===== src/rtl/cache_mem_bridge.sv =====
// cache_mem_bridge: splits 64 B cache line fills/writebacks into 16 x 32-bit memory bus beats.
// Ports:
//   clk, rst_n                       clock, synchronous active-low reset
//   req_rd/req_rd_addr               line fill request (level) and byte address
//   req_wr/req_wr_addr/req_wr_data   writeback request (level), byte address, victim line
//   busy                             transaction in progress
//   line_data/line_valid             assembled fill line and its one-cycle completion pulse
//   wr_done                          one-cycle writeback completion pulse
//   err                              one-cycle watchdog abort pulse
//   bus_valid/bus_we/bus_addr/bus_wdata/bus_ready   beat command channel
//   bus_rdata/bus_rvalid             in-order read response channel
// Optional: define CACHE_MEM_BRIDGE_TIMEOUT_EN to enable the TIMEOUT-cycle watchdog
// (otherwise the bridge waits indefinitely and err stays 0).
module cache_mem_bridge #(
  parameter int PA_WIDTH   = 32,
  parameter int LINE_WIDTH = 512,
  parameter int BUS_WIDTH  = 32,
  parameter int BO_WIDTH   = 6,
  parameter int TIMEOUT    = 255
) (
  input  logic                  clk,
  input  logic                  rst_n,
  input  logic                  req_rd,
  input  logic [PA_WIDTH-1:0]   req_rd_addr,
  input  logic                  req_wr,
  input  logic [PA_WIDTH-1:0]   req_wr_addr,
  input  logic [LINE_WIDTH-1:0] req_wr_data,
  output logic                  busy,
  output logic [LINE_WIDTH-1:0] line_data,
  output logic                  line_valid,
  output logic                  wr_done,
  output logic                  err,
  output logic                  bus_valid,
  output logic                  bus_we,
  output logic [PA_WIDTH-1:0]   bus_addr,
  output logic [BUS_WIDTH-1:0]  bus_wdata,
  input  logic                  bus_ready,
  input  logic [BUS_WIDTH-1:0]  bus_rdata,
  input  logic                  bus_rvalid
);
  localparam int TAG_W = PA_WIDTH - BO_WIDTH;
`ifdef CACHE_MEM_BRIDGE_TIMEOUT_EN
  localparam bit WD_EN = 1'b1;
`else
  localparam bit WD_EN = 1'b0;
`endif
  typedef enum logic [1:0] {IDLE, WRITE, READ, DONE} state_t;
  state_t state, state_nx;
  logic [TAG_W-1:0] wr_base, rd_base;
  logic [LINE_WIDTH-1:0] wr_line;
  logic rd_pend, wb_first, done_wr, done_rd, done_err;
  logic [4:0] issue_cnt, rcv_cnt;
  logic [7:0] wd;
  logic hs, rx, active, last_wr, last_rx, timeout;
  logic [PA_WIDTH-1:0] beat_off;
  logic unused_offset_bits;
  assign unused_offset_bits = ^{req_rd_addr[BO_WIDTH-1:0], req_wr_addr[BO_WIDTH-1:0]};
  assign hs = bus_valid & bus_ready;
  // responses only count inside READ and only up to the 16th
  assign rx = (state == READ) & bus_rvalid & ~rcv_cnt[4];
  assign active = (state == WRITE) | (state == READ);
  assign last_wr = (state == WRITE) & hs & (issue_cnt == 5'd15);
  assign last_rx = rx & (rcv_cnt == 5'd15);
  assign timeout = WD_EN & active & ~hs & ~rx & (wd == 8'(TIMEOUT - 1));
  always_ff @(posedge clk) state <= !rst_n ? IDLE : state_nx;
  always_comb begin
    state_nx = state;
    case (state)
      IDLE:    state_nx = req_wr ? WRITE : req_rd ? READ : IDLE;
      WRITE:   state_nx = timeout ? DONE : last_wr ? (rd_pend ? READ : DONE) : WRITE;
      READ:    state_nx = (timeout | last_rx) ? DONE : READ;
      default: state_nx = IDLE;
    endcase
  end
  always_comb begin
    busy = state != IDLE;
    bus_valid = (state == WRITE) | ((state == READ) & ~issue_cnt[4]);
    bus_we = state == WRITE;
    // beat offset stays below the line size, so the add never carries into the base
    beat_off = PA_WIDTH'({issue_cnt[3:0], 2'b00});
    bus_addr = !bus_valid ? '0 : bus_we ? {wr_base, BO_WIDTH'(0)} + beat_off : {rd_base, BO_WIDTH'(0)} + beat_off;
    bus_wdata = bus_we ? wr_line[BUS_WIDTH-1:0] : '0;
    line_valid = (state == DONE) & done_rd;
    wr_done = (state == DONE) & done_wr;
    err = (state == DONE) & done_err;
  end
  always_ff @(posedge clk) begin
    if (!rst_n) begin
      wr_base <= '0;
      rd_base <= '0;
      wr_line <= '0;
      rd_pend <= 1'b0;
      wb_first <= 1'b0;
      issue_cnt <= '0;
      rcv_cnt <= '0;
      wd <= '0;
      done_wr <= 1'b0;
      done_rd <= 1'b0;
      done_err <= 1'b0;
    end else begin
      wd <= (WD_EN & active & ~hs & ~rx) ? wd + 8'd1 : '0;
      if (state == IDLE) begin
        issue_cnt <= '0;
        rcv_cnt <= '0;
        done_wr <= 1'b0;
        done_rd <= 1'b0;
        done_err <= 1'b0;
        rd_pend <= req_wr & req_rd;
        wb_first <= req_wr & req_rd;
        if (req_wr) begin
          wr_base <= req_wr_addr[PA_WIDTH-1:BO_WIDTH];
          wr_line <= req_wr_data;
        end
        if (req_rd) rd_base <= req_rd_addr[PA_WIDTH-1:BO_WIDTH];
      end
      // the victim line shifts down so the current write word is always at the bottom
      if (hs) begin
        issue_cnt <= last_wr ? '0 : issue_cnt + 5'd1;
        wr_line <= wr_line >> BUS_WIDTH;
      end
      if (last_wr) begin
        rd_pend <= 1'b0;
        done_wr <= ~rd_pend;
      end
      if (rx) rcv_cnt <= rcv_cnt + 5'd1;
      if (last_rx) begin
        done_rd <= 1'b1;
        done_wr <= wb_first;
      end
      if (timeout) done_err <= 1'b1;
    end
  end
  always_ff @(posedge clk) begin
    if (!rst_n) line_data <= '0;
    else for (int i = 0; i < 16; i++)
      if (rx && rcv_cnt[3:0] == 4'(i)) line_data[i*BUS_WIDTH +: BUS_WIDTH] <= bus_rdata;
  end
endmodule


===== config.mk =====
export PLATFORM = ihp-sg13g2
export DESIGN_NAME = cache_mem_bridge
export DESIGN_NICKNAME = d
export VERILOG_FILES = /design/src/rtl/cache_mem_bridge.sv
export SDC_FILE = /design/constraint.sdc
export NUM_CORES = 2
export LEC_CHECK = 0
export ABC_AREA = 0
export BUFFER_PORTS_ARGS = -buffer_cell sg13g2_buf_4
export CAP_MARGIN = 20
export CELL_PAD_IN_SITES_DETAIL_PLACEMENT = 0
export CELL_PAD_IN_SITES_GLOBAL_PLACEMENT = 1
export CORE_AREA = 18 18 492 495
export CTS_CLUSTER_SIZE = 8
export DETAILED_ROUTE_END_ITERATION = 10
export DIE_AREA = 0 0 510 513
export PLACE_DENSITY_LB_ADDON = 0.1
export SYNTH_ARGS = -nofsm -noshare
export SYNTH_HDL_FRONTEND = slang
export SYNTH_SLANG_ARGS = --single-unit

===== constraint.sdc =====
create_clock -name clk -period 3.5 [get_ports clk]
set_input_delay 0.7 -clock clk [delete_from_list [all_inputs] [get_ports clk]]
set_output_delay 0.7 -clock clk [all_outputs]
set_load 0.02 [all_outputs]

# Word-level counts from Yosys, hierarchy flattened

Cells that the tools add are included.

Register bits: 1092
Bits in latches: 0
Bits in writable memories: 0
Memory bits (read-only): 0
Memories: 0

Add/sub/neg operators: 4
Multipliers: 0
Div/mod/pow operators: 0
$lt $le $gt $ge: 0
Equal/unequal tests: 20
Shift operators: 0
Multiplexer cells: 20
Bitwise operators: 15
Reduce and logical (&&, ||, !) cells: 29

Operators with widths:

| operator                                             | number |
|---|---|
| 2-to-1 mux 480 bit                                   | 3 |
| 2-to-1 mux 32 bit                                    | 3 |
| adder 32 x 6 -> 32 bit                               | 2 |
| equality test 4 bit (second input constant)          | 8 |
| 2-to-1 mux 5 bit                                     | 4 |
| equality test 4 x 3 -> 1 bit (second input constant) | 4 |
| logical AND 1 bit                                    | 16 |
| adder 5 x 1 -> 5 bit (second input constant)         | 2 |
| AND 1 bit                                            | 10 |
| equality test 5 x 4 -> 1 bit (second input constant) | 2 |
| nonzero test 2 bit                                   | 5 |
| equality test 4 x 2 -> 1 bit (second input constant) | 2 |
| 2-to-1 mux 1 bit                                     | 6 |
| 2-to-1 mux 2 bit                                     | 3 |
| case mux 2 bit (3 select lines)                      | 1 |
| AND reduction 2 bit                                  | 3 |
| equality test 2 bit (second input constant)          | 2 |
| equality test 4 x 1 -> 1 bit (second input constant) | 1 |
| zero test 4 bit                                      | 1 |
| NOT 1 bit                                            | 4 |
| OR reduction 2 bit                                   | 2 |
| nonzero test 3 bit                                   | 1 |
| equality test 2 x 1 -> 1 bit (second input constant) | 1 |
| zero test 2 bit                                      | 1 |
| bitwise OR 1 bit                                     | 1 |

# Depth between registers and ports, before layout

Depth in word-level cells: 8
Depth in mapped cells: 10
Mapped depth without buffers: 6

# Worst setup path after synthesis

No wires, ideal clock.

Path kind: input to register
Start: in bus_rvalid
End: reg line_data[333]
Library setup time: 127 ps
Data arrival time: 1493 ps
Path slack: 1880 ps
Stages: 9
Path buffers: 5
Path through: nand3b_1 > buf_4 > buf_16 > buf_16 > nor4_2 > buf_8 > buf_16 > nand2_2 > o21ai_1

Word-level cells in the longest chain between the ends: 3

Ends and longest elaborated chain:

| item                            | line | text |
|---|---|---|
| from (decl)                     | 39   | `input logic bus_rvalid` |
| AND 1 bit (2 in series)         | 60   | `assign rx = (state == READ) & bus_rvalid & ~rcv_cnt[4];` |
| logical AND 1 bit               | 136  | `if (rx && rcv_cnt[3:0] == 4'(i)) line_data[i*BUS_WIDTH +: BUS_WIDTH] <= bus_rdata;` |
| to (signal, indexed assignment) | 136  |  |
| to (decl)                       | 29   | `output logic [LINE_WIDTH-1:0] line_data,` |

Every way passes these cells.
A chain may end at the register's enable or synchronous reset.

# Worst setup path after layout

Start: reg state[0]
End: out bus_wdata[20]

Word-level cells in the longest chain between the ends: 2

Ends and longest elaborated chain:

| item                         | line | text |
|---|---|---|
| from (decl)                  | 48   | `state_t state, state_nx;` |
| from (signal assigned)       | 65   | `always_ff @(posedge clk) state <= !rst_n ? IDLE : state_nx;` |
| equality test 2 x 1 -> 1 bit | 78   | `bus_we = state == WRITE;` |
| 2-to-1 mux 32 bit            | 82   | `bus_wdata = bus_we ? wr_line[BUS_WIDTH-1:0] : '0;` |
| to (decl)                    | 36   | `output logic [BUS_WIDTH-1:0] bus_wdata,` |

Every way passes these cells.

==> flow_metrics.tcl <==
set metrics [dict create \
    avgRoutedWirePerCell_um 35.4 \
    hold_path_class "flop to flop" \
    reg2reg_from "state[1]" \
    synth.distinct_cells 33 \
    r2r_end "wr_line[261]" \
    portBuffers 1180 \
    cts-root-buf "buf_16" \
    relSlewSlack_pct 75.4 \
    drc 0 \
    metal4_length_mm 9.25 \
    grt_pass1_wl_mm 386 \
    rsz0062_at_grt "false" \
    grt_usage_pct 13.2 \
    vias_per_cell 5.79 \
    syn_avg_cell_area_um2 18.1 \
    postCtsResizedCells 0 \
    numClockSinks 1092 \
    max_stage_delay_ns 0.26 \
    r2r_cells 10 \
    crit_start "state[0]" \
    clock_path_buffers 4 \
    rrSetupSlack_ns 1.34 \
    pin_count 1196 \
    hold_viol 0 \
    arrival_ns 1.95 \
    die-area_um2 262000 \
    place_inst 7642 \
    p_per_area_nw_per_um2 259 \
    cts_hold_buf 0 \
    clk-insertion-delay-late_ns 0.43 \
    dieHeight_um 513 \
    numCtsBuffers 186 \
    synth_warnings 1 \
    finalNonFillerCells 7839 \
    crit_required_ns 2.80 \
    gp_congestion 0.593 \
    hold_end "line_data[326]" \
    path_common_cell "buf_1" \
    nWellTaps 0 \
    post-route-period-util_pct 75.7 \
    max-cap-violations 0 \
    tightestPinTransition_ns 0.618 \
    grt_max_degree 17 \
    die_w_um 510 \
    hold_start "line_data[326]" \
    overflow 0 \
    final_nets 8444 \
    cts_tree "done" \
    syn_inst 5168 \
    wl_metal3_mm 123 \
    ys.flop_type "dfrbpq_1" \
    syn_area_um2 93800 \
    cp-start-kind "flop" \
    syn_to_final_growth_pct 33.2 \
    cts_setup_buffers 0 \
    cts_htree_levels 5 \
    vias 45400 \
    max-vdd-ir-drop_mv 17.9 \
    ys_seq_elements 1092 \
    first_pass_iters 5 \
    ant_nets 0 \
    final_layout_size_suffix_gt1_share_pct 20.2 \
    end_kind "primary output" \
    drt_iter0_drc 2955 \
    min_path_cells 2 \
    p_leak_nw 7000 \
    max_freq_ghz 0.377 \
    violations "fanout limit" \
    setup_tns_ns 0 \
    wl_mm 277 \
    grt_pass1_vias 45400 \
    clkSlewWorstSetupHoldPaths_ns 0.03 \
    antenna_found_initial 0 \
    path_cells "nand2b_2 > inv_8 > buf_1 > buf_1 > buf_1 > buf_1 > and2_1 > buf_4" \
    drv_fanout 2 \
    fin_skew_ns 0.0160 \
    rows 125 \
    start_util_pct 41.9 \
    core_area_um2 224000 \
    wirelength_metal2_mm 144 \
    critPathSlowestCell "buf_1" \
    critPathKind "flop to primary output" \
    crit_fanout 8 \
    slew_violations 0 \
    status "finished with violations" \
    synth-seq-area-share_pct 57.1 \
    dp_hpwl_mm 230 \
    layout_min_cycle_time_ns 2.65 \
    setup_viol_count_final 0 \
]
worst max-delay path: cells and delay by family, from the launching register on:
family,cells,cell delay (ns)
DFF,1,0.25
and+or+nand+nor,2,0.32
buffers and inverters,6,0.95
how the worst max path moves through the flow:
stage,endpoint,slack [ns],cells after the start
6_report,bus_wdata[20],0.85,8
3_5_place_dp,line_data[307],0.84,8
3_3_place_gp,line_data[307],0.85,8
5_1_grt,bus_wdata[20],0.54,8
4_1_cts,bus_wdata[20],0.67,8
2_1_floorplan,line_data[333],1.88,9
layout by cell type (no fill, tap or decap), drive strengths merged:
cell type	Yosys	routed
a21oi	891	891
a221oi	1	1
a22oi	483	483
and2	72	72
and4	1	1
antennanp	0	1
buf	578	2154
dfrbpq	1092	1092
inv	10	11
nand2	940	940
nand2b	299	299
nand3	514	514
nand3b	2	2
nand4	6	6
nor2	10	10
nor2b	3	3
nor3	6	6
nor4	17	17
o21ai	236	236
or2	2	2
or3	1	1
or4	2	2
tiehi	1	1092
tielo	1	3
registers in the layout, summed over array words and instances (netlist names), 2 cells and up:
name and cells:
wr_line 512, rd_base 26, rcv_cnt 5, wr_base 26, state 2, line_data 512, issue_cnt 5
cells in the mapped netlist, types with 7 or more instances:
library cell	n	area, µm²
dfrbpq_1	1092	53500
a21oi_1	891	8080
nand2_1	785	5700
nand3_1	514	4660
a22oi_1	483	5240
nand2b_1	297	2690
o21ai_1	236	2140
buf_1	186	1350
nand2_2	155	1690
buf_2	151	1370
buf_8	144	3400
and2_1	72	653
buf_4	63	914
buf_16	34	1540
nor4_2	16	348
nor2_1	9	65.3
inv_1	7	38.1
report_power, final:
group          switching [mW]  internal [mW]
combinational            1.48          0.852
sequential              0.220           17.6
clock                    4.06           8.11
routing by layer:
layer / up-vias / part of all wire (%) / track usage (%)
Metal1: 23100 / - / -
Metal2: 21300 / 52 / 32.3
Metal3: 938 / 44 / 21.2
Metal4: 16 / 3.3 / 0.255
Metal5: - / 0.084 / 0
final cells by class:
type | count | area (µm²)
fillers | 12200 | 99000
flip-flops and latches | 1092 | 53500
multi-input cells | 3486 | 31600
repair buffers | 1959 | 22900
clock buffers | 195 | 8850
tie cells | 1095 | 7950
inverters | 10 | 70.8
clock inverters | 1 | 10.9
diodes | 1 | 5.44
stage by stage:
stage	worst slack [ns]	instance area (µm²)	util (%)	hold WS, ns	total power [mW]
2_1_floorplan	1.88	102000	-	0.274	19.4
3_3_place_gp	0.855	116000	51.8	0.285	20.3
3_5_place_dp	0.836	116000	51.8	0.288	20.3
4_1_cts	0.668	125000	55.8	0.295	32.4
5_1_grt	0.541	125000	55.8	0.306	33.2
6_report	0.851	125000	55.8	0.292	32.4
cells by family after synthesis:
group                  after synthesis  synth area share [%]
DFF                               1092                  57.1
other                                2                0.0155
and+or+nand+nor                   1875                  17.2
buffers and inverters              588                  9.22
AOI/OAI and AO/OA                 1611                  16.5
Note: power is estimated with default switching activity, not from simulation.
